**config.mk**
```make
export PLATFORM = asap7
export DESIGN_NAME = num_split_tx
export DESIGN_NICKNAME = d
export VERILOG_FILES = /design/src/rtl/num_accu_pkg.sv /design/src/rtl/line_buf2.sv /design/src/rtl/num_split_tx.sv
export SDC_FILE = /design/constraint.sdc
export NUM_CORES = 1
export LEC_CHECK = 0
export ABC_AREA = 0
export BUFFER_PORTS_ARGS = -buffer_cell BUFx2_ASAP7_75t_R
export CORE_MARGIN = 0.5
export CORE_UTILIZATION = 60
export CORNER = WC
export CTS_CLUSTER_DIAMETER = 40
export DETAILED_ROUTE_END_ITERATION = 7
export HOLD_SLACK_MARGIN = 5.0
export MAX_ROUTING_LAYER = M5
export PLACE_DENSITY = 0.82
export SYNTH_ARGS = -nofsm -noshare
export SYNTH_HDL_FRONTEND = slang
export SYNTH_SLANG_ARGS = --single-unit
```
**constraint.sdc**
```tcl
# times in ps, capacitances in fF
create_clock -name clk -period 970 [get_ports clk]
set_input_delay 97 -clock clk [delete_from_list [all_inputs] [get_ports clk]]
set_output_delay 97 -clock clk [all_outputs]
set_load 3 [all_outputs]
```
**src/rtl/num_accu_pkg.sv**
```systemverilog
// Shared constants and types for the element stream between the line
// serializer and the pipelined accumulator.
package num_accu_pkg;

  localparam int CACHE_W_DEF = 512;
  localparam int DATA_W_DEF  = 32;
  localparam int LANES       = CACHE_W_DEF / DATA_W_DEF;
  localparam int LANE_IDX_W  = (LANES > 1) ? $clog2(LANES) : 1;

  typedef logic [DATA_W_DEF-1:0]  elem_t;
  typedef logic [CACHE_W_DEF-1:0] line_t;

endpackage

```
**src/rtl/line_buf2.sv**
```systemverilog
// Two-entry line FIFO feeding the serializer.
// Head is always visible combinationally so lane selection needs no extra cycle.
module line_buf2 #(
  parameter int WIDTH = 512
) (
  input  logic             clk,
  input  logic             rst_n,
  input  logic             push,
  input  logic             pop,
  input  logic [WIDTH-1:0] din,
  output logic [WIDTH-1:0] head,
  output logic             full,
  output logic             empty
);

  logic [WIDTH-1:0] mem [2];
  logic             wr_sel;
  logic             rd_sel;
  logic [1:0]       count;
  logic             do_push;
  logic             do_pop;

  assign full    = (count == 2'd2);
  assign empty   = (count == 2'd0);
  assign do_push = push && !full;
  assign do_pop  = pop && !empty;
  assign head    = mem[rd_sel];

  // Storage is not reset: occupancy alone decides what is visible.
  always_ff @(posedge clk) begin
    if (do_push) begin
      mem[wr_sel] <= din;
    end
  end

  always_ff @(posedge clk or negedge rst_n) begin
    if (!rst_n) begin
      wr_sel <= 1'b0;
      rd_sel <= 1'b0;
      count  <= 2'd0;
    end else begin
      if (do_push) begin
        wr_sel <= ~wr_sel;
      end
      if (do_pop) begin
        rd_sel <= ~rd_sel;
      end
      case ({do_push, do_pop})
        2'b10:   count <= count + 2'd1;
        2'b01:   count <= count - 2'd1;
        default: count <= count;
      endcase
    end
  end

endmodule

```
**src/rtl/num_split_tx.sv**
```systemverilog
// Serializes cache lines into one element per cycle with per-group last flag.
// Groups always start at lane 0 of a fresh line.
module num_split_tx
  import num_accu_pkg::*;
#(
  parameter int CACHE_WIDTH = CACHE_W_DEF,
  parameter int DATA_WIDTH  = DATA_W_DEF
) (
  input  logic                   clk,
  input  logic                   rst_n,
  input  logic [DATA_WIDTH-1:0]  size_out,
  input  logic                   line_valid,
  input  logic [CACHE_WIDTH-1:0] line_data,
  output logic                   line_ready,
  input  logic                   hold,
  output logic                   inc,
  output logic [DATA_WIDTH-1:0]  array,
  output logic                   last,
  output logic                   busy
);

  localparam int NLANES = CACHE_WIDTH / DATA_WIDTH;
  localparam int IDX_W  = (NLANES > 1) ? $clog2(NLANES) : 1;
  localparam logic [IDX_W-1:0] LAST_LANE = IDX_W'(NLANES - 1);

  logic [CACHE_WIDTH-1:0] head;
  logic                   full;
  logic                   empty;
  logic                   push;
  logic                   pop;
  logic                   emit;
  logic                   is_last;

  logic [IDX_W-1:0]       ptr;
  logic [DATA_WIDTH-1:0]  cnt;
  logic [DATA_WIDTH-1:0]  grp_size;
  logic [DATA_WIDTH-1:0]  cur_size;
  logic [DATA_WIDTH-1:0]  cnt_next;
  logic [DATA_WIDTH-1:0]  lanes [NLANES];

  line_buf2 #(
    .WIDTH (CACHE_WIDTH)
  ) u_buf (
    .clk   (clk),
    .rst_n (rst_n),
    .push  (push),
    .pop   (pop),
    .din   (line_data),
    .head  (head),
    .full  (full),
    .empty (empty)
  );

  assign line_ready = !full;
  assign push       = line_valid && line_ready;
  assign emit       = !empty && !hold;
  assign busy       = !empty || inc;

  always_comb begin
    for (int k = 0; k < NLANES; k++) begin
      lanes[k] = head[k*DATA_WIDTH +: DATA_WIDTH];
    end
  end

  // A zero size is treated as one-element groups; size is only taken at group start.
  always_comb begin
    cur_size = grp_size;
    if (cnt == '0) begin
      cur_size = (size_out == '0) ? DATA_WIDTH'(1) : size_out;
    end
    cnt_next = cnt + DATA_WIDTH'(1);
    is_last  = (cnt_next == cur_size);
    pop      = emit && ((ptr == LAST_LANE) || is_last);
  end

  always_ff @(posedge clk or negedge rst_n) begin
    if (!rst_n) begin
      ptr      <= '0;
      cnt      <= '0;
      grp_size <= '0;
      inc      <= 1'b0;
      last     <= 1'b0;
      array    <= '0;
    end else if (emit) begin
      array    <= lanes[ptr];
      inc      <= 1'b1;
      last     <= is_last;
      grp_size <= cur_size;
      cnt      <= is_last ? '0 : cnt_next;
      ptr      <= pop ? '0 : ptr + IDX_W'(1);
    end else begin
      inc      <= 1'b0;
      last     <= 1'b0;
    end
  end

endmodule

```
== Word-level counts from Yosys, hierarchy flattened ==
Memories as Yosys holds them, arrays and structs flattened.
Cells that the tools add are included.

* Add/sub/neg operators: 4
* Magnitude comparators: 1
* Equal/unequal tests: 5
* Multiplexer cells: 12
* Bitwise operators: 3
* Reductions and logical operators: 14

{| class="wikitable"
|+ Operators by type and width
! kind !! count
|-
| two-way mux 32 bit || 5
|-
| binary-select mux 32 bit (select 4 bit) || 1
|-
| logical NOT 32 bit || 2
|-
| adder 32 x 1 -> 32 bit, second input constant || 1
|-
| equality test 32 bit || 1
|-
| greater-or-equal comparator 5 bit, second input constant || 1
|-
| logical AND 1 bit || 5
|-
| NOT 4 -> 5 bit || 1
|-
| adder 4 x 1 -> 4 bit, second input constant || 1
|-
| equality test 2 bit, second input constant || 2
|-
| equality test 4 bit, second input constant || 1
|-
| two-way mux 1 bit || 4
|-
| two-way mux 4 bit || 1
|-
| case mux 2 bit (2 select lines) || 1
|-
| logical NOT 1 bit || 3
|-
| adder 2 x 1 -> 2 bit, second input constant || 1
|-
| equality test 2 x 1 -> 1 bit, second input constant || 1
|-
| logical NOT 2 bit || 1
|-
| logical OR 1 bit || 2
|-
| NOT 1 bit || 2
|-
| nonzero test 2 bit || 1
|-
| subtractor 2 x 1 -> 2 bit, second input constant || 1
|}

* Register bits: 106
* Memory bits (writable): 1024
* Input bits: 548
* Output and inout port bits: 36
* Word-level logic and storage cells: 49
* Memories kept: 1

{| class="wikitable"
|+ Memories
! memory !! words !! bits a word !! rd ports !! clocked after Yosys merged registers in !! wr ports !! line !! source
|-
| u_buf.mem || 2 || 512 || 1 || 0 || 1 || line_buf2.sv:16 || <nowiki>logic [WIDTH-1:0] mem [2];</nowiki>
|}

== Logic depth before layout (Yosys ltp) ==
Gate-level depths: netlist of the first run.

* Word-level depth: 9
* Mapped depth: 15
* Gate-level depth less buffers: 10

== Hierarchy ==
Synthesis of the first run repeated with hierarchy kept, for this count alone.

* Cells, all modules: 6580
* Area total of the unflattened synthesis: 815.926 um2

{| class="wikitable"
|+ By module, submodules not included
! module !! times used !! cells an instance !! area an instance (um2) !! sequential area each (um2)
|-
| line_buf2 || 1 || 4978 || 641.447 || 300.115
|-
| num_split_tx || 1 || 1602 || 174.479 || 38.666
|}

== Worst setup path after synthesis of the first run ==
Ideal clock, no wire load.

* Path kind: reg-to-reg
* Start: register cnt[1]
* End: register cnt[1]
* Setup time: 15.6 ps
* Data arrival time: 798.0 ps
* Required time: 954.4 ps
* Setup slack: 156.4 ps
* Cell stages (with the launch flop): 15
* Buffers on the path: 4
* Clock period less this slack: 813.6 ps
* Cells stage by stage: DFFASRHQNx1 > BUFx3 > OR5x1 > BUFx6f > OR4x1 > NOR2x1 > XNOR2x2 > XNOR2x2 > OR5x1 > OR3x1 > OR5x1 > BUFx6f > BUFx12f > NAND2x2 > OAI22x1

* Cells in the longest elaborated chain, start to end: 4
* Elaborated cells on any way between the ends: 5
* Those cells by class: 1 x add/sub; 1 x eq/ne; 2 x mux; 1 x reduce/logical

{| class="wikitable"
|+ RTL lines
! element !! line !! source
|-
| from (decl) || num_split_tx.sv:35 || <nowiki>logic [DATA_WIDTH-1:0] cnt;</nowiki>
|-
| from (signal assigned) || num_split_tx.sv:89 || <nowiki>cnt <= is_last ? '0 : cnt_next;</nowiki>
|-
| parallel branches: the longest is 3 deep, another holds adder 32 x 1 -> 32 bit || -- ||
|-
| two-way mux 32 bit * || num_split_tx.sv:89 ||
|}

Every way passes the cells marked *.
A chain may end at the register's enable or synchronous reset.

== Final worst setup path of the first run ==
* Start: register cnt[1]
* End: register ptr[2]

* Cells in the longest elaborated chain, start to end: 6
* Elaborated cells on any way between the ends: 7
* Those cells by class: 1 x add/sub; 1 x eq/ne; 2 x mux; 3 x reduce/logical

{| class="wikitable"
|+ RTL lines
! element !! line !! source
|-
| parallel branches: the longest is 2 deep, another holds adder 32 x 1 -> 32 bit || -- ||
|-
| equality test 32 bit * || num_split_tx.sv:72 || <nowiki>is_last = (cnt_next == cur_size);</nowiki>
|-
| logical OR 1 bit * || num_split_tx.sv:73 || <nowiki>pop = emit && ((ptr == LAST_LANE) || is_last);</nowiki>
|-
| logical AND 1 bit * || num_split_tx.sv:73 ||
|-
| two-way mux 4 bit * || num_split_tx.sv:90 || <nowiki>ptr <= pop ? '0 : ptr + IDX_W'(1);</nowiki>
|-
| to (signal assigned) || num_split_tx.sv:90 ||
|-
| to (decl) || num_split_tx.sv:34 || <nowiki>logic [IDX_W-1:0] ptr;</nowiki>
|}

Marks and branches as above.

==> results of run 1 <==
## synth_stat cells, types with 2 or more instances
master,instances,share of area [%]
XOR2x2,14,0.29
AND2x2,20,0.23
NOR2x1,1066,12
OA21x2,167,2.2
NOR3x1,4,0.084
DFFHQNx1,1024,39
AND5x1,23,0.35
OR4x1,148,2.0
XNOR2x1,3,0.069
AO32x1,3,0.046
OAI21x1,6,0.091
OR5x1,9,0.14
AND4x1,12,0.16
OR3x1,48,0.55
NAND2x1,534,6.1
BUFx6f,2,0.038
NAND3x1,2,0.042
BUFx3,3,0.034
OA211x2,515,7.8
BUFx2,475,4.5
OAI22x1,10,0.19
AND3x1,95,1.1
OR2x2,12,0.14
AOI21x1,14,0.21
DFFASRHQNx1,106,5.3
INVx1,613,3.5
AO21x1,1110,13
XNOR2x2,40,0.84
## power groups by stage
stage	sequential (W)	clock, W	combinational, W
global route	0.00248	0.000807	0.00294
finish	0.00246	0.000780	0.00283
global placement	0.00248	0	0.00268
detailed placement	0.00249	0	0.00271
floorplan	0.00245	0	0.00234
CTS	0.00245	0.000775	0.00278
## sequential cells by signal (all words and copies together) (netlist names)
name and flops:
u_buf.rd_sel 1, last 1, u_buf.count 2, cnt 32, u_buf.mem 1024, array 32
ptr 4, inc 1, u_buf.wr_sel 1, grp_size 32
## routing by layer
metal	up-vias	wire (um)	track usage, %
M1	22900	-	-
M2	31600	6750	41.4
M3	4562	9110	33.0
M4	575	3310	6.09
M5	0	877	4.62
M6	0	0	-
M7	-	0	-
## worst min-delay path by stage
stage                         from  slack [ps]                end  depth (start not counted)
floorplan                    rst_n          69           array[0]                          0
global placement       grp_size[0]          94        grp_size[0]                          1
detailed placement     grp_size[0]          94        grp_size[0]                          1
CTS                 line_data[267]           5  u_buf.mem[0][267]                          4
global route        line_data[391]           5  u_buf.mem[1][391]                          4
finish               line_data[37]          16   u_buf.mem[0][37]                          4
## kinds of logic (layout without fill, tap and decap cells)
logic type	count (synthesis)	after routing	share of synthesized area, %
buffers and inverters	1094	2484	8.13
other	1	106	0.00571
AOI/OAI and AO/OA	1826	1826	23.3
xor gates and xnor gates	57	57	1.20
and+or+nand+nor	1975	1975	23.1
DFF	1130	1130	44.3
## cell type report
| class | instances | area share, % |
|---|---|---|
| Multi-Input combinational cell | 3858 | 40.5 |
| Tie cell | 106 | 0.515 |
| Timing Repair Buffer | 1763 | 14.6 |
| Clock buffer | 97 | 2.64 |
| Tap cell | 331 | 1.07 |
| Sequential cell | 1130 | 37.6 |
| Inverter | 613 | 2.99 |
| Clock inverter | 11 | 0.112 |
## worst register-to-register path: stages (launching register included)
cell,delay (ps)
DFFASRHQNx1,131
OR5x1,105
OR4x1,72
OR2x2,64
OR3x1,59
XNOR2x2,52
XNOR2x2,56
OR5x1,76
OR5x1,108
BUFx6f,62
AO21x1,49
AO32x1,45
## through the flow
| stage | total power [W] | cell area, um^2 |
|---|---|---|
| 6_report | 0.00606 | 901 |
| 5_1_grt | 0.00623 | 901 |
| 2_1_floorplan | 0.00479 | 770 |
| 3_3_place_gp | 0.00515 | 797 |
| 4_1_cts | 0.00600 | 901 |
| 3_5_place_dp | 0.00519 | 797 |
==> results.py, run 1 <==
metrics = {
    "run_status": {
        "status": "finished clean",
    },
    "synthesis": {
        "synthFlopType": "DFFHQNx1",
        "ys_ff_latch": 1130,
        "syn_inst": 6083,
        "avgSynthCellArea_um2": 0.126,
        "synth_area_um2": 765,
        "synthDistinctLibCells": 33,
        "synth_warnings": 1,
        "async_flop_share_pct": 9.38,
        "synth-seq-area-share_pct": 44.3,
    },
    "worst_setup_path": {
        "crit_family": "simple AND/OR/NAND/NOR gates",
        "path_depth": 11,
        "r2r_end": "ptr[2]",
        "r2r-start": "cnt[1]",
        "cp_slowest_cell": "DFFASRHQNx1",
        "crit_chain": "OR5x1 -> OR4x1 -> OR2x2 -> OR3x1 -> XNOR2x2 -> XNOR2x2 -> OR5x1 -> OR5x1 -> BUFx6f -> AO21x1 -> AO32x1",
        "cp-startpoint": "cnt[1]",
        "cp_common_cell": "OR5x1",
        "worstSetupStartpointType": "flip-flop",
        "rr_worst_depth": 11,
        "crit_type": "flip-flop to flip-flop",
        "crit_fanout": 28,
        "slowest_delay_ps": 131,
        "crit_arrival_ps": 1042,
        "reg2reg_slack_ps": 80,
        "crit_end": "ptr[2]",
        "crit_buf_inv": 1,
        "cp-end-kind": "flip-flop",
        "crit_required_ps": 1122,
    },
    "power_and_ir_drop": {
        "intPower_w": 0.00387,
        "p_clk_share_pct": 12.9,
        "seqPwrFrac_pct": 40.5,
        "ir_drop_mv": 3.32,
        "power_frac_comb_pct": 46.6,
        "switching_share_pct": 35.9,
        "power_density_nw_per_um2": 6730,
        "p_sw_w": 0.00218,
        "power.leakage_nw": 9980,
    },
    "timing": {
        "layout_setup_ws_ps": 80.3,
        "timing.slew.headroom_pct": 9.91,
        "maxSlewViolCount": 0,
        "timing.hold.ws_ps": 15.7,
        "max_clock_freq_ghz": 1.12,
        "fin_crit_sh_pct": 91.7,
        "setup-tns-final_ps": 0,
        "tightest_slew_ps": 288,
        "clock_skew_ps": 22.4,
        "hold_viol": 0,
        "finalSetupViolations": 0,
        "finalCriticalPeriod_ps": 890,
        "rsz0062_at_grt": "false",
    },
    "grt": {
        "gr-total-overflow": 0,
        "grt_pass1_vias": 52500,
        "grt_max_degree": 93,
        "grtUsageTotal_pct": 22.5,
        "grt_pass1_wl_um": 29400,
    },
    "clocking": {
        "cts.clk_slew.worst_paths_ps": 26,
        "clock_latency_ps": 167,
        "cts.sinks": 1130,
        "numCtsBuffers": 60,
        "cts_htree_levels": 2,
        "clockBufferDepth": 3,
        "cts_tree": "done",
        "cts_setup_buffers": 0,
        "hold_buffers": 1085,
        "root_buffer": "BUFx8",
    },
    "final_layout": {
        "register_area_um2": 339,
        "stdcell_count": 7909,
        "final_cell_mix": "BUFx2, AO21x1, NOR2x1",
        "multi_input_area_um2": 365,
        "drive_gt1_share_pct": 34.9,
        "diodes": 0,
        "syn_to_final_growth_pct": 17.7,
        "fill_cells": 6001,
        "final_common_cell": "BUFx2",
        "nets": 8080,
        "utilization_pct": 70.9,
    },
    "hold_path": {
        "hold_class": "primary input to flip-flop",
    },
    "detailed_routing": {
        "post_drt_wl_per_cell_um": 2.53,
        "dr.first_iter.drc_count": 1724,
        "num_vias": 59700,
        "wl_um": 20000,
        "vias_per_cell": 7.54,
        "drc": 0,
        "drt.antenna.violating_nets": 0,
        "drtPass1Iterations": 5,
    },
    "floorplan": {
        "dieArea_um2": 1350,
        "initial_core_util_pct": 60.3,
        "core_um2": 1270,
        "dieWidth_um": 36.7,
        "io_pins": 584,
        "die_y_um": 36.7,
        "fp-row-count": 132,
    },
    "placed_design": {
        "gp_congestion": 0.675,
        "place_ws_ps": 100,
        "portBuffers": 583,
        "hpwlAfterDp_um": 13700,
        "dp.cells": 6716,
    },
    "run": {
        "maxCapViolCount": 0,
    },
}
Power figures use the tool's default switching activity.
==> run 2, diff against run 1 <==
--- a/config.mk
+++ b/config.mk
@@ -17,4 +17,6 @@
 export PLACE_DENSITY = 0.82
 export SYNTH_ARGS = -nofsm -noshare
 export SYNTH_HDL_FRONTEND = slang
+export SYNTH_HIERARCHICAL = 1
+export SYNTH_MINIMUM_KEEP_SIZE = 0
 export SYNTH_SLANG_ARGS = --single-unit
==> run 2 against run 1 <==
Count of clock-buffer cells in the layout fell by 3; area after synthesis rose by 6.6%; worst setup slack got worse by 45 ps; critical path depth rose by 1; sequential power barely moved; utilization fell by 0.93 points; non-clock buffer count rose by 20; wire length rose by 4.0%; clock power rose by 1%.
==> results.py, run 2 <==
metrics = {
    "synthesis": {
        "avgSynthCellArea_um2": 0.124,
        "synth_warnings": 33,
        "synthDistinctLibCells": 38,
        "ys_top_cells_by_area": "DFFHQNx1, NOR2x1, AO21x1, AO21x2, OA21x2",
        "synth_top_cell_by_area": "DFFHQNx1",
        "syn_inst": 6580,
        "synthTopCellsByCount": "NOR2x1, DFFHQNx1, AO21x1",
        "synthFlopType": "DFFHQNx1",
        "synth_area_um2": 816,
        "synth-seq-area-share_pct": 41.5,
        "synth.most_common_cell": "NOR2x1",
        "ys_ff_latch": 1130,
        "synth_top_area_share_pct": 36.6,
        "async_flop_share_pct": 9.38,
    },
    "detailed_routing": {
        "dr.first_iter.drc_count": 1659,
        "wl_um": 20900,
        "wl_m2_um": 7800,
        "wl_m3_um": 10100,
        "drc": 0,
        "wl_m4_um": 2210,
        "vias_per_cell": 7.30,
        "post_drt_wl_per_cell_um": 2.47,
        "num_vias": 61500,
        "drtPass1Iterations": 5,
        "drt.antenna.violating_nets": 0,
    },
    "power_and_ir_drop": {
        "ir_drop_mv": 3.27,
        "power.leakage_nw": 10600,
        "power_density_nw_per_um2": 7330,
        "p_total_w": 0.00694,
    },
    "clocking": {
        "root_buffer": "BUFx8",
        "clock_latency_ps": 164,
        "cts.clk_slew.worst_paths_ps": 27,
        "cts_tree": "done",
        "cts.sinks": 1130,
        "cts_htree_levels": 2,
        "numCtsBuffers": 60,
        "clockBufferDepth": 3,
    },
    "floorplan": {
        "io_pins": 584,
        "initial_core_util_pct": 60.3,
        "dieArea_um2": 1430,
        "core_um2": 1350,
        "fp-row-count": 136,
        "die_y_um": 37.9,
        "dieWidth_um": 37.9,
    },
    "final_layout": {
        "diodes": 0,
        "final_cell_mix": "BUFx2, NOR2x1, DFFHQNx1",
        "utilization_pct": 70.0,
        "largest-register": "u_buf/mem",
        "nets": 8590,
        "fill_cells": 6366,
        "drive_gt1_share_pct": 42.6,
        "largest_reg_flops": 1024,
        "final_common_cell": "BUFx2",
        "syn_to_final_growth_pct": 16.0,
    },
    "timing": {
        "max_clock_freq_ghz": 1.07,
        "finalCriticalPeriod_ps": 935,
        "fin_crit_sh_pct": 96.4,
        "timing.slew.headroom_pct": 11.1,
        "maxSlewViolCount": 0,
        "hold_viol": 0,
        "tightest_slew_ps": 285,
        "finalSetupViolations": 0,
        "setup-tns-final_ps": 0,
        "rsz0062_at_grt": "false",
        "clock_skew_ps": 22.4,
        "timing.hold.ws_ps": 18.7,
    },
    "grt": {
        "grt_pass1_vias": 55700,
        "grtUsageTotal_pct": 22.0,
        "grt_pass1_wl_um": 30800,
        "grt_max_degree": 97,
        "gr-total-overflow": 0,
    },
    "worst_setup_path": {
        "worstSetupStartpointType": "flip-flop",
        "crit_type": "flip-flop to flip-flop",
        "cp-end-kind": "flip-flop",
        "crit_arrival_ps": 1062,
        "crit_fanout": 10,
        "crit_required_ps": 1097,
    },
    "run": {
        "maxCapViolCount": 0,
    },
    "placed_design": {
        "portBuffers": 583,
        "gp_congestion": 0.664,
        "hpwlAfterDp_um": 14200,
    },
    "hold_path": {
        "hold_class": "primary input to asynchronous set/reset pin",
    },
    "run_status": {
        "status": "finished clean",
    },
}
==> run 2: cell count changes in the layout (fill, tap and decap cells not counted), sizes merged, moves of 19 or more <==
| cell | previous run | this run |
|---|---|---|
| AND2 | 20 | 288 |
| AND3 | 95 | 13 |
| AO21 | 1110 | 1528 |
| AOI21 | 14 | 44 |
| INV | 624 | 643 |
| NAND2 | 535 | 582 |
| OA21 | 167 | 539 |
| OA211 | 515 | 58 |
| OAI21 | 6 | 28 |
| OR3 | 49 | 21 |
| OR4 | 148 | 27 |
==> run 2: cell type report <==
class,count,area [um^2],area share (%)
sequential,1130,339,35.8
multi-input combinational,4330,407,43.0
clock inverter,12,0.991,0.105
inverter,631,27.8,2.93
timing repair buffer,1783,133,14.1
tie,106,4.64,0.490
tap,341,9.94,1.05
clock buffer,94,24.1,2.55
==> run 2: kinds of logic after synthesis <==
group,synth area share (%)
other cells,0.0107
xor+xnor,1.03
flops,41.5
simple gates,22.1
compound gates,26.7
buf+inv,8.63
==> run 2: worst paths after layout <==
check / from / slack, ps / depth (start not counted) / to
max: cnt[0] / 35 / 12 / u_buf/rd_sel
min: rst_n / 19 / 4 / ptr[0]
max in group asynchronous: rst_n / 841 / 4 / cnt[29]
max reg2reg: cnt[0] / 35 / 12 / u_buf/rd_sel
min in group clk: line_data[140] / 20 / 4 / u_buf/mem[1][140]
min reg2reg: array[4] / 84 / 1 / array[4]
==> run 2: what timing repair did <==
item | 4_1_cts | 5_1_grt
endpoints found under the hold margin | 1096 | 0
setup buffers | 0 | 0
hold buffers | 1087 | 0
==> run 2: stage by stage <==
step,std cells,worst slack [ps],instance area (um^2)
after floorplan,6684,66.0,820
after global placement,7234,67.4,842
after detailed placement,7234,54.6,842
after CTS,8427,44.1,946
after global routing,8427,18.2,946
final,8427,35.4,946
==> run 2: layer usage <==
layer  track usage, %  vias up  share of wire, %
M1                  -    24000                 -
M2               40.8    32700                37
M3               34.6     4310                49
M4               3.50      491                11
M5               3.75        0               3.5
M6                  -        0                 0
M7                  -        -                 0
==> run 2: power breakdown <==
part,total [W],internal [W],switching (W)
clock,0.000788,0.000412,0.000375
combinational,0.00365,0.00191,0.00173
sequential,0.00249,0.00208,0.000410
total,0.00694,0.00441,0.00252
==> run 2: critical path, cell delays in order, from the launching register on <==
cell	delay [ps]
DFFASRHQNx1	125
OR5x1	107
OR3x1	97
OR4x1	83
NOR2x1	47
AND2x2	50
XNOR2x2	54
OR5x1	64
OR5x1	90
AOI21x1	43
INVx1	40
OR2x2	44
XOR2x2	49
==> run 3, diff against run 2 <==
--- a/config.mk
+++ b/config.mk
@@ -8,13 +8,12 @@
 export ABC_AREA = 0
 export BUFFER_PORTS_ARGS = -buffer_cell BUFx2_ASAP7_75t_R
 export CORE_MARGIN = 0.5
-export CORE_UTILIZATION = 60
+export CORE_UTILIZATION = 35
 export CORNER = WC
 export CTS_CLUSTER_DIAMETER = 40
 export DETAILED_ROUTE_END_ITERATION = 7
 export HOLD_SLACK_MARGIN = 5.0
 export MAX_ROUTING_LAYER = M5
-export PLACE_DENSITY = 0.82
 export SYNTH_ARGS = -nofsm -noshare
 export SYNTH_HDL_FRONTEND = slang
 export SYNTH_HIERARCHICAL = 1
==> run 3 against run 2 <==
Register-to-register slack improved by 18 ps; final cell count down 2.7%; fmax up 1.9%; hold slack better by 8.6 ps; critical path depth decreased by 1.
==> results.py, run 3 (same netlist as run 2, synthesis figures left out) <==
metrics = {
    "final_layout": {
        "syn_to_final_growth_pct": 15.0,
        "diodes": 0,
        "stdcell_count": 8197,
        "final_area_um2": 938,
        "utilization_pct": 40.5,
        "final_cell_mix": "BUFx2, NOR2x1, DFFHQNx1",
        "nets": 8253,
        "final_common_cell": "BUFx2",
        "drive_gt1_share_pct": 40.2,
        "largest-register": "u_buf/mem",
        "largest_reg_flops": 1024,
    },
    "clocking": {
        "numCtsBuffers": 71,
        "hold_buffers": 712,
        "clock_latency_ps": 134,
        "cts.clk_slew.worst_paths_ps": 24,
        "root_buffer": "BUFx16f",
        "cts_setup_buffers": 0,
        "cts.repair.resized": 0,
        "cts_tree": "done",
        "clockBufferDepth": 3,
        "cts_htree_levels": 3,
        "cts.sinks": 1130,
    },
    "detailed_routing": {
        "dr.first_iter.drc_count": 1408,
        "wl_um": 22800,
        "vias_per_cell": 7.06,
        "drtPass1Iterations": 4,
        "drc": 0,
        "post_drt_wl_per_cell_um": 2.78,
        "drt.antenna.violating_nets": 0,
        "num_vias": 57900,
    },
    "floorplan": {
        "io_pins": 584,
        "initial_core_util_pct": 35.2,
        "fp-row-count": 178,
        "dieArea_um2": 2430,
        "die_y_um": 49.3,
        "core_um2": 2320,
        "dieWidth_um": 49.3,
    },
    "timing": {
        "fin_crit_sh_pct": 94.5,
        "finalSetupViolations": 0,
        "max_clock_freq_ghz": 1.09,
        "maxSlewViolCount": 0,
        "hold_viol": 0,
        "timing.slew.headroom_pct": 14.1,
        "rsz0062_at_grt": "false",
        "clock_skew_ps": 14.5,
        "tightest_slew_ps": 275,
        "setup-tns-final_ps": 0,
        "finalCriticalPeriod_ps": 917,
    },
    "power_and_ir_drop": {
        "ir_drop_mv": 3.62,
        "p_total_w": 0.00722,
        "power.leakage_nw": 10600,
        "power_density_nw_per_um2": 7690,
    },
    "placed_design": {
        "hpwlAfterDp_um": 16800,
        "gp_congestion": 0.638,
        "dp.cells": 7365,
        "placed_area_um2": 847,
        "portBuffers": 583,
    },
    "worst_setup_path": {
        "r2r_end": "cnt[15]",
        "cp-end-kind": "flip-flop",
        "cp_slowest_cell": "DFFASRHQNx1",
        "cp_common_cell": "OR5x1",
        "reg2reg_slack_ps": 53,
        "r2r-start": "cnt[1]",
        "crit_required_ps": 1091,
        "slowest_delay_ps": 117,
        "crit_chain": "OR5x1 -> OR3x1 -> BUFx2 -> OR4x1 -> XNOR2x2 -> XNOR2x2 -> OR5x1 -> OR5x1 -> BUFx2 -> NAND2x2 -> OAI22x1",
        "crit_arrival_ps": 1037,
        "rr_worst_depth": 11,
        "worstSetupStartpointType": "flip-flop",
        "crit_family": "simple AND/OR/NAND/NOR gates",
        "crit_type": "flip-flop to flip-flop",
        "crit_fanout": 18,
        "crit_buf_inv": 2,
    },
    "grt": {
        "grt_pass1_vias": 52900,
        "grt_pass1_wl_um": 32500,
        "grt_max_degree": 92,
        "grtUsageTotal_pct": 14.2,
        "gr-total-overflow": 0,
    },
    "hold_path": {
        "min_to": "u_buf/mem[1][455]",
        "hp-start": "line_data[455]",
        "hold_class": "primary input to flip-flop",
        "worstHoldPathCells": 3,
    },
    "run_status": {
        "status": "finished clean",
    },
    "run": {
        "maxCapViolCount": 0,
    },
}
## run 3: metrics by stage
step | worst slack (ps) | hold WS, ps
final | 53.1 | 27.2
after floorplan | 66.0 | 68.8
after global routing | 28.4 | 11.4
after global placement | 59.8 | 83.9
after CTS | 52.2 | 5.04
after detailed placement | 53.7 | 83.8
## run 3: worst reg2reg max path, delay by kind of cell (launching register included)
kind	cells	stage delay (ps)
DFF	1	117
xor gates and xnor gates	2	110
AOI/OAI and AO/OA	1	38
and+or+nand+nor	6	507
buffers and inverters	2	135
## run 3: area by class of cell
type	count	area [um^2]
Sequential cell	1130	339
Inverter	631	27.8
Multi-Input combinational cell	4330	407
Fill cell	11200	1380
Tie cell	106	4.64
Tap cell	446	13.0
Clock buffer	98	36.2
Clock inverter	21	3.11
Timing Repair Buffer	1435	108
## run 3: metal layers
layer	GRT usage [%]	wire [um]	up-vias
M1	-	-	23300
M2	27.0	9860	31500
M3	21.8	10700	2606
M4	2.38	1550	462
M5	2.22	668	0
M6	-	0	0
M7	-	0	-
## run 3: worst max path at each step
stage	end	slack, ps	start	cells past startpoint
final	cnt[15]	53	cnt[1]	11
after global routing	u_buf/rd_sel	28	cnt[1]	12
after CTS	cnt[19]	52	cnt[1]	11
after detailed placement	u_buf/rd_sel	54	cnt[1]	12
after global placement	cnt[12]	60	cnt[1]	11
after floorplan	u_buf/rd_sel	66	cnt[3]	15
## run 3: power breakdown
part	switching (W)	internal (W)
clock	0.000410	0.000670
sequential	0.000403	0.00208
combinational	0.00174	0.00190
